### config.mk
export PLATFORM = ihp-sg13g2
export DESIGN_NAME = out_sync_arbiter_node
export DESIGN_NICKNAME = d
export VERILOG_FILES = /design/src/rtl/out_sync_pkg.sv /design/src/rtl/rr_arbiter4.sv /design/src/rtl/out_sync_arbiter_node.sv
export SDC_FILE = /design/constraint.sdc
export NUM_CORES = 1
export LEC_CHECK = 0
export ABC_AREA = 1
export BUFFER_PORTS_ARGS = -buffer_cell sg13g2_buf_2
export CORE_MARGIN = 20
export CORE_UTILIZATION = 45
export CTS_CLUSTER_DIAMETER = 40
export CTS_CLUSTER_SIZE = 7
export DETAILED_ROUTE_END_ITERATION = 10
export PLACE_DENSITY = 0.78
export SYNTH_ARGS = -nofsm -noshare
export SYNTH_HDL_FRONTEND = slang
export SYNTH_SLANG_ARGS = --single-unit
### constraint.sdc
create_clock -name clk -period 1.8 [get_ports clk]
set_input_delay 0.27 -clock clk [delete_from_list [all_inputs] [get_ports clk]]
set_output_delay 0.27 -clock clk [all_outputs]
set_load 0.02 [all_outputs]
### src/rtl/out_sync_pkg.sv
// ============================================================================
// out_sync_pkg
// Shared constants, state/source encodings and helpers for out_sync_arbiter_node.
// Revision: 1.0
// ============================================================================
`default_nettype none

package out_sync_pkg;

    localparam int OP_MSB = 11;
    localparam int OP_LSB = 8;

    localparam logic [3:0] REQ_OP_DEFAULT = 4'h2;

    typedef enum logic [0:0] {
        IDLE = 1'b0,
        SEND = 1'b1
    } state_e;

    typedef enum logic [2:0] {
        SRC_P0   = 3'd0,
        SRC_P1   = 3'd1,
        SRC_P2   = 3'd2,
        SRC_P3   = 3'd3,
        SRC_TASK = 3'd4
    } src_e;

    function automatic logic [3:0] onehot4(input logic [1:0] idx);
        return 4'b0001 << idx;
    endfunction

endpackage

`default_nettype wire

### src/rtl/rr_arbiter4.sv
// ============================================================================
// rr_arbiter4
// Combinational 4-way arbiter: round-robin from ptr, or fixed order 1,0,2,3
// when OUT_SYNC_FIXED_PRIO_EN is defined. Masked requests never win.
// Revision: 1.0
// ============================================================================
`default_nettype none

module rr_arbiter4
    import out_sync_pkg::*;
(
    input  logic [3:0] req,
    input  logic [3:0] mask,
    input  logic [1:0] ptr,
    output logic [3:0] gnt,
    output logic [1:0] idx,
    output logic       any
);

    logic [3:0] w_elig;
    logic [1:0] w_cand;

    assign w_elig = req & ~mask;

`ifdef OUT_SYNC_FIXED_PRIO_EN
    // Legacy order packed lowest-priority-last: 1, 0, 2, 3.
    localparam logic [7:0] c_fixed_order = {2'd3, 2'd2, 2'd0, 2'd1};

    logic w_unused_ptr;
    assign w_unused_ptr = ^ptr;

    always_comb begin
        gnt    = 4'b0000;
        idx    = 2'd0;
        any    = 1'b0;
        w_cand = 2'd0;
        for (int k = 0; k < 4; k++) begin
            w_cand = c_fixed_order[2*k +: 2];
            if (!any && w_elig[w_cand]) begin
                any = 1'b1;
                idx = w_cand;
                gnt = onehot4(w_cand);
            end
        end
    end
`else
    always_comb begin
        gnt    = 4'b0000;
        idx    = 2'd0;
        any    = 1'b0;
        w_cand = ptr;
        for (int k = 0; k < 4; k++) begin
            w_cand = ptr + 2'(k);
            if (!any && w_elig[w_cand]) begin
                any = 1'b1;
                idx = w_cand;
                gnt = onehot4(w_cand);
            end
        end
    end
`endif

endmodule

`default_nettype wire

### src/rtl/out_sync_arbiter_node.sv
// ============================================================================
// out_sync_arbiter_node
// Registered, handshaked arbiter for the node output word (peripherals over
// scheduler task). Optional macro: OUT_SYNC_FIXED_PRIO_EN (fixed priority).
// Revision: 1.0
// ============================================================================
`default_nettype none

module out_sync_arbiter_node
    import out_sync_pkg::*;
#(
    parameter logic [3:0] REQ_OP      = REQ_OP_DEFAULT,
    parameter int         STALL_LIMIT = 16
) (
    input  logic        clk,
    input  logic        rst_n,
    input  logic [7:0]  next_task,
    input  logic        next_task_valid,
    input  logic [15:0] peripheral0,
    input  logic [15:0] peripheral1,
    input  logic [15:0] peripheral2,
    input  logic [15:0] peripheral3,
    input  logic        out_ready,
    output logic [15:0] out,
    output logic        out_valid,
    output logic [3:0]  grant,
    output logic        next_task_ack,
    output logic        stall
);

    localparam int                 c_cnt_w   = $clog2(STALL_LIMIT + 1);
    localparam logic [c_cnt_w-1:0] c_cnt_max = c_cnt_w'(STALL_LIMIT);

    state_e              state_q, state_d;
    src_e                src_q, src_d;
    logic [15:0]         out_q, out_d;
    logic [c_cnt_w-1:0]  stall_cnt_q, stall_cnt_d;
    logic                stall_q, stall_d;

    logic [15:0] w_periph [4];
    logic [3:0]  w_req;
    logic [3:0]  w_mask;
    logic [1:0]  w_ptr_eff;
    logic [3:0]  w_arb_gnt;
    logic [1:0]  w_arb_idx;
    logic        w_arb_any;
    logic        w_accept;
    logic        w_served_task;
    logic        w_served_periph;
    logic        w_task_ok;
    logic        w_arbitrate;

    assign w_periph[0] = peripheral0;
    assign w_periph[1] = peripheral1;
    assign w_periph[2] = peripheral2;
    assign w_periph[3] = peripheral3;

    always_comb begin
        w_req = 4'b0000;
        for (int i = 0; i < 4; i++) begin
            w_req[i] = (w_periph[i][OP_MSB:OP_LSB] == REQ_OP);
        end
    end

    // Reset gates the handshake so a word held across reset is never acknowledged.
    assign w_accept        = rst_n & (state_q == SEND) & out_ready;
    assign w_served_task   = w_accept & (src_q == SRC_TASK);
    assign w_served_periph = w_accept & (src_q != SRC_TASK);
    assign w_arbitrate     = (state_q == IDLE) | w_accept;

    // The served source still shows its request this cycle, so keep it out.
    assign w_mask    = w_served_periph ? onehot4(src_q[1:0]) : 4'b0000;
    assign w_task_ok = next_task_valid & ~w_served_task;

    assign grant         = w_served_periph ? onehot4(src_q[1:0]) : 4'b0000;
    assign next_task_ack = w_served_task;

`ifdef OUT_SYNC_FIXED_PRIO_EN
    assign w_ptr_eff = 2'd0;
`else
    logic [1:0] ptr_q, ptr_d;

    assign w_ptr_eff = w_served_periph ? (src_q[1:0] + 2'd1) : ptr_q;
    assign ptr_d     = w_ptr_eff;

    always_ff @(posedge clk) begin
        if (!rst_n) begin
            ptr_q <= 2'd0;
        end else begin
            ptr_q <= ptr_d;
        end
    end
`endif

    rr_arbiter4 u_arb (
        .req  (w_req),
        .mask (w_mask),
        .ptr  (w_ptr_eff),
        .gnt  (w_arb_gnt),
        .idx  (w_arb_idx),
        .any  (w_arb_any)
    );

    always_comb begin
        state_d     = state_q;
        src_d       = src_q;
        out_d       = out_q;
        stall_cnt_d = stall_cnt_q;
        stall_d     = stall_q;

        if (w_arbitrate) begin
            if (w_arb_any) begin
                state_d = SEND;
                src_d   = src_e'({1'b0, w_arb_idx});
                out_d   = w_periph[w_arb_idx];
            end else if (w_task_ok) begin
                state_d = SEND;
                src_d   = SRC_TASK;
                out_d   = {8'h00, next_task};
            end else begin
                state_d = IDLE;
            end
        end

        // Saturating count of consecutive unaccepted SEND cycles.
        if ((state_q == SEND) && !out_ready) begin
            if (stall_cnt_q != c_cnt_max) begin
                stall_cnt_d = stall_cnt_q + 1'b1;
            end
            if (stall_cnt_q == (c_cnt_max - 1'b1)) begin
                stall_d = 1'b1;
            end
        end else begin
            stall_cnt_d = '0;
        end
    end

    always_ff @(posedge clk) begin
        if (!rst_n) begin
            state_q     <= IDLE;
            src_q       <= SRC_P0;
            out_q       <= 16'h0000;
            stall_cnt_q <= '0;
            stall_q     <= 1'b0;
        end else begin
            state_q     <= state_d;
            src_q       <= src_d;
            out_q       <= out_d;
            stall_cnt_q <= stall_cnt_d;
            stall_q     <= stall_d;
        end
    end

    logic w_unused_grant_vec;
    assign w_unused_grant_vec = ^w_arb_gnt;

    assign out       = out_q;
    assign out_valid = (state_q == SEND);
    assign stall     = stall_q;

endmodule

`default_nettype wire

==> results of run 1 <==
==> routing by layer <==
layer   vias to the layer above  share of wire [%]  global-route usage [%]
Metal1                     1390                  -                       -
Metal2                     1082                 56                   20.84
Metal3                       72                 40                   11.59
Metal4                        0                4.0                  0.1890
Metal5                        -                  0                       0
==> worst max-delay path: cells and delay by family (launching register included) <==
kind	cells	cell delay, ps
simple gates	12	970
buf+inv	4	360
compound gates	2	310
flops	1	200
==> worst min path at each step <==
stage                        start             end  slack, ps  cells past startpoint
floorplan           stall_cnt_q[0]  stall_cnt_q[0]        250                      1
finish              stall_cnt_q[0]  stall_cnt_q[0]        280                      1
CTS                 stall_cnt_q[0]  stall_cnt_q[0]        280                      1
detailed placement  stall_cnt_q[0]  stall_cnt_q[0]        260                      1
global route          next_task[5]          out[5]        290                      3
global placement    stall_cnt_q[0]  stall_cnt_q[0]        270                      1
==> power by group through the flow <==
| stage | Combinational, mW | Clock, mW | Sequential [mW] |
|---|---|---|---|
| 2_1_floorplan | 1.26 | 0 | 1.08 |
| 3_3_place_gp | 1.95 | 0 | 1.02 |
| 3_5_place_dp | 1.98 | 0 | 1.02 |
| 5_1_grt | 2.53 | 0.256 | 1.02 |
| 4_1_cts | 2.04 | 0.238 | 1.01 |
| 6_report | 2.33 | 0.233 | 1.02 |
==> what timing repair did <==
item	CTS	global route
setup endpoints to repair	13	17
endpoints found under the hold margin	0	0
gates resized for setup	14	35
setup buffers	11	15
pin swaps	17	37
==> synth_stat cells, drive strengths merged (5+ instances only) <==
master  number
nand2b      25
dfrbpq      25
nor2        22
nor2b        5
nor3         9
inv         31
o21ai        7
a21oi       17
nand3b      13
nand3       51
buf         16
nand2       70
a22oi        8
==> sequential cells by signal, indices dropped and copies added (netlist names) <==
name and count:
out 13, stall_cnt_q 5, src_q 3, ptr_q 2, out_valid 1, stall 1
==> final cells by class <==
type / count / area [um2]
repair buffers: 187 / 1771
multi-input cells: 230 / 2275
inverters: 31 / 186.9
fillers: 394 / 2172
clock buffers: 5 / 72.58
tie cells: 28 / 203.2
flip-flops and latches: 25 / 1232
clock inverters: 3 / 16.33
==> cells by family after synthesis <==
logic type      after synthesis
compound gates               32
buf+inv                      47
flops                        25
other cells                   2
simple gates                198
==> per-stage QoR <==
stage	instance area, um2	util, %	setup TNS (ps)	hold WS [ps]
global placement	5291	66.73	-1835	266.3
detailed placement	5291	66.73	-3247	264.0
global route	5757	72.61	-4477	291.3
CTS	5512	69.52	-151.2	278.6
floorplan	3984	-	-210.4	249.2
finish	5757	72.61	-1709	277.2
==> flow_summary.toml, run 1 <==
[status]
status = "finished with violations"
violations = "setup timing"

[worst_setup_path]
critPathMaxFanout = 8
r2r_start = "out_valid"
worstSetupPathType = "reg -> reg"
timing.critical_path.mode_cell = "nand2_2"
cp_slowest_cell = "o21ai_1"
reg2reg_to = "out[14]"
cp-startpoint = "out_valid"
path_cells = "nand2_2 > nor2b_2 > nand2_2 > nand2_2 > nand2_2 > o21ai_1 > buf_1 > buf_1 > nor3_1 > nor2b_1 > nand2_1 > nor2b_2 > buf_8 > buf_1 > nand3_1 > nand2_2 > nand2_2 > a21oi_2"
cp-end-kind = "register"
reg2regPathDepth = 18
rrSetupSlack_ps = -150
crit_path_end = "out[14]"
arrival_ps = 2020
start_kind = "register"
cpPeakStageDelay_ps = 250
critPathRequiredTime_ps = 1870

[floorplan]
die_w_um = 131.7
coreArea_um2 = 7929
die_area_um2 = 17350
io_pins = 99
initial_core_util_pct = 47.76
n_tap_cell = 0
dieHeight_um = 131.7
rows = 23

[synth]
yosysTopAreaCellShare_pct = 32.35
synthXorXnorAreaFrac_pct = 0
synth.area.mux_share_pct = 0
synthFlopType = "dfrbpq_1"
synthSimpleGateAreaFrac_pct = 48.49
ys_ff_latch = 25
syn_area_um2 = 3787
yosysTopAreaCell = "dfrbpq_1"
netlist_instances = 304
synth-compound-area-share_pct = 8.905
synth_area_per_cell_um2 = 12.46
synthTopCellsByArea = "dfrbpq_1, nand3_1, nand2_1"
synth.distinct_cells = 29
synth_comb_area_leader = "simple AND/OR/NAND/NOR gates"
synth_warnings = 1
ys_seq_area_share_pct = 32.35

[pwr]
switching_share_pct = 38.95
pwr-share-clk_pct = 6.5
power_switching_mw = 1.392
comb_power_share_pct = 65.1
intPower_mw = 2.182
p_seq_share_pct = 28.4
p_per_area_nw_per_um2 = 620.8
vdd.ir_drop.worst_uv = 6880
leakagePower_nw = 175.8
power_mw = 3.574

[clock_network]
htree_levels = 2
path_clk_slew_ps = 50
clock_path_buffers = 2
cts_made_buffers = 5
cts_sinks = 25
root_buffer = "buf_4"
hold_buffers = 0
clock_latency_ps = 200
tritoncts = "done"

[final_layout]
final_common_cell = "buf_2"
finalNonFillerCells = 509
mostFrequentLayoutCells = "buf_2, buf_1, nand3_1"
nets = 584
syn_to_final_growth_pct = 52.04
antenna_cells = 0
drive_gt1_share_pct = 40.86

[global_routing]
grt-ovfl-total = 0
grt_util_all_layers_pct = 7.855
grt_first_pass_wirelength_um = 15350
grt_max_degree = 9
grt_pass1_vias = 2474
antenna_found_initial = 0

[timing]
worst_pin_slew_ps = 247.7
relSlewSlack_pct = 90.12
fanout_violations = 0
fin_ws_ps = -151.6
timing.fmax_mhz = 512.4
final.period_utilization_pct = 108.4
finalClockSkew_ps = 3.037
timing.final.crit_period_ps = 1952
setup_viol = 14
rsz0062_at_grt = "true"
finalHoldViolCount = 0
maxSlewViolCount = 0

[placed_design]
place_ws_ps = -262.3
post-place-cells = 477
dpl.hpwl_um = 8429
portBuffers = 95
gp_congestion = 0.5775

[run]
drv_cap = 0

[route]
firstDrtPassIters = 4
vias_per_cell = 4.998
wl_um = 10670
wl_metal2_um = 5950
drt_iter0_markers = 189
wl_metal3_um = 4289
ant_nets = 0
dr_wl_metal4_um = 426
drc = 0
num_vias = 2544
post_drt_wl_per_cell_um = 20.95

[hold_path]
hold_class = "reg -> reg"
Note: power is estimated with default switching activity, not from simulation.
==> inputs of run 2 (changes only) <==
Settings changed: RECOVER_POWER set to 25, SKIP_CTS_REPAIR_TIMING set to 1.
==> flow_summary.toml, run 2 (synthesis results as in run 1) <==
[pwr]
power_switching_mw = 1.336
switching_share_pct = 38.25
vdd.ir_drop.worst_uv = 12020
p_per_area_nw_per_um2 = 620.9
intPower_mw = 2.156
comb_power_share_pct = 64.5
p_seq_share_pct = 28.9
leakagePower_nw = 180.1
pwr-share-clk_pct = 6.5

[final_layout]
final_util_pct = 70.94
multi_input_area_um2 = 2244
antenna_cells = 0
largest_reg_flops = 13
regArea_um2 = 1230
nets = 572
mostFrequentLayoutCells = "buf_2, buf_1, nand3_1"
fill_cells = 408
drive_gt1_share_pct = 37.63
syn_to_final_growth_pct = 48.54
final_common_cell = "buf_2"

[clock_network]
cts_sinks = 25
path_clk_slew_ps = 50
htree_levels = 2
clock_path_buffers = 2
clock_latency_ps = 200
root_buffer = "buf_4"
tritoncts = "done"
cts_made_buffers = 5

[worst_setup_path]
critPathMaxFanout = 8
path_delay_family = "simple AND/OR/NAND/NOR gates"
timing.critical_path.mode_cell = "nand2_2"
cp-end-kind = "register"
start_kind = "register"
arrival_ps = 2010
r2r_start = "out_valid"
crit_path_end = "out[14]"
cp_slowest_cell = "dfrbpq_2"
rrSetupSlack_ps = -140
reg2regPathDepth = 19
reg2reg_to = "out[14]"
cpPeakStageDelay_ps = 210
critPathBufInv = 3
path_depth = 19
critPathRequiredTime_ps = 1870
path_cells = "nand2_2 > nor2b_2 > nand3_1 > nand2_2 > nand2b_1 > o21ai_1 > buf_2 > nand2_2 > nand3_1 > buf_2 > nand2_2 > nand2_2 > nand2_2 > buf_8 > nand2b_2 > nand3_1 > nand2_2 > nand2_2 > a21oi_2"
worstSetupPathType = "reg -> reg"
cp-startpoint = "out_valid"

[placed_design]
portBuffers = 95
dpl.hpwl_um = 8429
place_ws_ps = -262.3
gp_congestion = 0.5775

[floorplan]
rows = 23
initial_core_util_pct = 47.76
dieHeight_um = 131.7
coreArea_um2 = 7929
die_w_um = 131.7
die_area_um2 = 17350
io_pins = 99
n_tap_cell = 0

[global_routing]
grt-ovfl-total = 0
grt_util_all_layers_pct = 7.692
grt_first_pass_wirelength_um = 15000
antenna_found_initial = 0
grt_max_degree = 9
grt_pass1_vias = 2424

[timing]
rsz0062_at_grt = "true"
setup_viol = 13
finalClockSkew_ps = 2.138
maxSlewViolCount = 0
fin_ws_ps = -139.1
finalHoldViolCount = 0
timing.final.crit_period_ps = 1939
worst_pin_slew_ps = 221.1
timing.fmax_mhz = 515.7
whs_ps = 278.2
finalSetupTns_ps = -1378
relSlewSlack_pct = 91.18
final.period_utilization_pct = 107.7
fanout_violations = 0

[route]
firstDrtPassIters = 4
ant_nets = 0
wl_um = 10050
num_vias = 2404
vias_per_cell = 4.837
drc = 0
drt_iter0_markers = 149
post_drt_wl_per_cell_um = 20.22

[status]
violations = "setup timing"
status = "finished with violations"

[run]
drv_cap = 0

[hold_path]
hold_class = "reg -> reg"
==> run 2: changes by cell type in the layout (fill, tap and decap cells not counted), sizes merged <==
cell  previous run  this run
buf            192       180
==> run 2: power by group through the flow <==
stage / Clock [mW] / Sequential (mW) / Combinational [mW]
after floorplan: 0 / 1.08 / 1.26
after global placement: 0 / 1.02 / 1.95
after detailed placement: 0 / 1.02 / 1.98
after CTS: 0.239 / 1.01 / 1.99
after global routing: 0.255 / 1.02 / 2.45
final: 0.228 / 1.01 / 2.25
==> run 2: area by class of cell <==
type                    count  area share, %
clock buffers               5          1.290
clock inverters             3         0.2903
inverters                  31          3.258
multi-input cells         230          39.90
flip-flops and latches     25          21.87
tie cells                  28          3.613
repair buffers            175          29.77
==> run 2: per-layer routing <==
layer / wire, um / up-vias / part of all wire [%] / GRT usage, %
Metal1: - / 1368 / - / -
Metal2: 5667 / 998 / 56 / 20.55
Metal3: 4121 / 38 / 41 / 11.25
Metal4: 259 / 0 / 2.6 / 0.1890
Metal5: 0 / - / 0 / 0
==> run 2: how the worst min path moves through the flow <==
stage	from	end	cells after the start
5_1_grt	next_task[6]	out[6]	3
3_5_place_dp	stall_cnt_q[0]	stall_cnt_q[0]	1
3_3_place_gp	stall_cnt_q[0]	stall_cnt_q[0]	1
6_report	stall_cnt_q[0]	stall_cnt_q[0]	1
4_1_cts	stall_cnt_q[0]	stall_cnt_q[0]	1
2_1_floorplan	stall_cnt_q[0]	stall_cnt_q[0]	1
==> run 2: worst register-to-register path, stage by stage, from the launching register on <==
cell      delay, ps
dfrbpq_2        210
nand2_2          60
nor2b_2          90
nand3_1         170
nand2_2         120
nand2b_1         70
o21ai_1          50
buf_2           120
nand2_2          60
nand3_1          70
buf_2           110
nand2_2          50
nand2_2          60
nand2_2         140
buf_8           130
nand2b_2         30
nand3_1         120
nand2_2          60
nand2_2          50
a21oi_2          60
==> run 2: stage by stage <==
stage	area (um2)	cells	total power [mW]
finish	5625	497	3.492
global route	5625	497	3.726
CTS	5380	485	3.239
detailed placement	5291	477	3.003
global placement	5291	477	2.967
floorplan	3984	330	2.333
==> inputs of run 3 (changes only) <==
Settings changed: BUFFER_PORTS_ARGS -buffer_cell sg13g2_buf_2 to not set, CORE_UTILIZATION 45 to 50, DONT_BUFFER_PORTS set to 1, PLACE_DENSITY 0.78 to 0.69.
==> flow_summary.toml, run 3 (synthesis results as in run 1) <==
[timing]
timing.fmax_mhz = 544.4
finalClockSkew_ps = 1.220
rsz0062_at_grt = "true"
worst_pin_slew_ps = 233.9
final.period_utilization_pct = 102.0
maxSlewViolCount = 0
finalHoldViolCount = 0
whs_ps = 171.5
relSlewSlack_pct = 90.67
timing.final.crit_period_ps = 1837
fanout_violations = 0
fin_ws_ps = -36.77
setup_viol = 12
finalSetupTns_ps = -226.8

[hold_path]
hold_path_startpoint = "rst_n"
hold_class = "in -> reg"
hold_depth = 2
hold_end = "src_q[0]"

[global_routing]
grt_pass1_vias = 2146
grt_max_degree = 9
grt_util_all_layers_pct = 7.378
antenna_found_initial = 0
grt_first_pass_wirelength_um = 13390
grt-ovfl-total = 0

[final_layout]
antenna_cells = 0
final_util_pct = 67.05
nets = 472
mostFrequentLayoutCells = "nand3_1, buf_1, nand2_2"
drive_gt1_share_pct = 28.46
final_common_cell = "nand3_1"
largest_reg_flops = 13
syn_to_final_growth_pct = 27.22

[placed_design]
place_ws_ps = -104.4
gp_congestion = 0.5969
portBuffers = 0
dpl.hpwl_um = 7482

[route]
firstDrtPassIters = 4
drc = 0
post_drt_wl_per_cell_um = 22.74
drt_iter0_markers = 121
num_vias = 2149
dr_wl_metal4_um = 126
wl_um = 9026
ant_nets = 0
wl_metal2_um = 4823
vias_per_cell = 5.413
wl_metal3_um = 4075

[clock_network]
cts_made_buffers = 5
clock_latency_ps = 190
htree_levels = 2
tritoncts = "done"
path_clk_slew_ps = 50
cts_sinks = 25
root_buffer = "buf_4"
clock_path_buffers = 2

[worst_setup_path]
path_cells = "nand2_2 > nor2b_2 > buf_2 > nand3_1 > nand2_2 > nand2_2 > nand2_1 > nand2_2 > nand2_2 > inv_1 > nor2_1 > nand2_1 > nand2_2 > nand2_2 > buf_4 > buf_8 > nand2b_1 > nand3_1 > nand2_2 > nand2_2 > a21oi_2"
rrSetupSlack_ps = -40
cp-startpoint = "out_valid"
path_delay_family = "simple AND/OR/NAND/NOR gates"
reg2regPathDepth = 21
start_kind = "register"
worstSetupPathType = "reg -> reg"
reg2reg_to = "out[1]"
path_depth = 21
cp_slowest_cell = "dfrbpq_2"
critPathMaxFanout = 5
timing.critical_path.mode_cell = "nand2_2"
critPathRequiredTime_ps = 1860
r2r_start = "out_valid"
critPathBufInv = 4
arrival_ps = 1900
cp-end-kind = "register"
cpPeakStageDelay_ps = 210

[status]
status = "finished with violations"
violations = "setup timing"

[run]
drv_cap = 0

[floorplan]
die_area_um2 = 16140
die_w_um = 127.0
io_pins = 99
n_tap_cell = 0
initial_core_util_pct = 52.70
rows = 22
coreArea_um2 = 7185
dieHeight_um = 127.0

[pwr]
vdd.ir_drop.worst_uv = 14120
leakagePower_nw = 175.2
p_per_area_nw_per_um2 = 722.9
run 3: layout make-up:
cell class                      instances  area, um2
Multi-Input combinational cell        230       2284
Tie cell                               28      203.2
Clock buffer                            5      72.58
Clock inverter                          3      16.33
Timing Repair Buffer                   75      823.7
Fill cell                             389       2368
Sequential cell                        25       1230
Inverter                               31      186.9
run 3: worst max path at each step:
stage	to	slack (ps)
global route	out[1]	-210
floorplan	out[14]	-30
CTS	out[3]	-50
detailed placement	out[3]	-100
global placement	out[13]	-100
finish	out[1]	-40
run 3: per-layer routing:
layer   vias up  share of wire, %  GRT usage, %
Metal1     1167                 -             -
Metal2      944                53         18.10
Metal3       38                45         12.15
Metal4        0               1.4             0
Metal5        -                 0             0
run 3: report_power, final:
group	switching (mW)	total [mW]	internal, mW
registers	0.124	1.09	0.963
logic	1.12	2.17	1.05
clock network	0.117	0.225	0.108
total	1.36	3.48	2.12
run 3: metrics by stage:
| stage | std cells | power [mW] | area, um2 |
|---|---|---|---|
| floorplan | 330 | 2.333 | 3984 |
| global placement | 373 | 2.816 | 4367 |
| detailed placement | 373 | 2.835 | 4367 |
| CTS | 381 | 3.063 | 4456 |
| global route | 397 | 3.723 | 4817 |
| finish | 397 | 3.482 | 4817 |
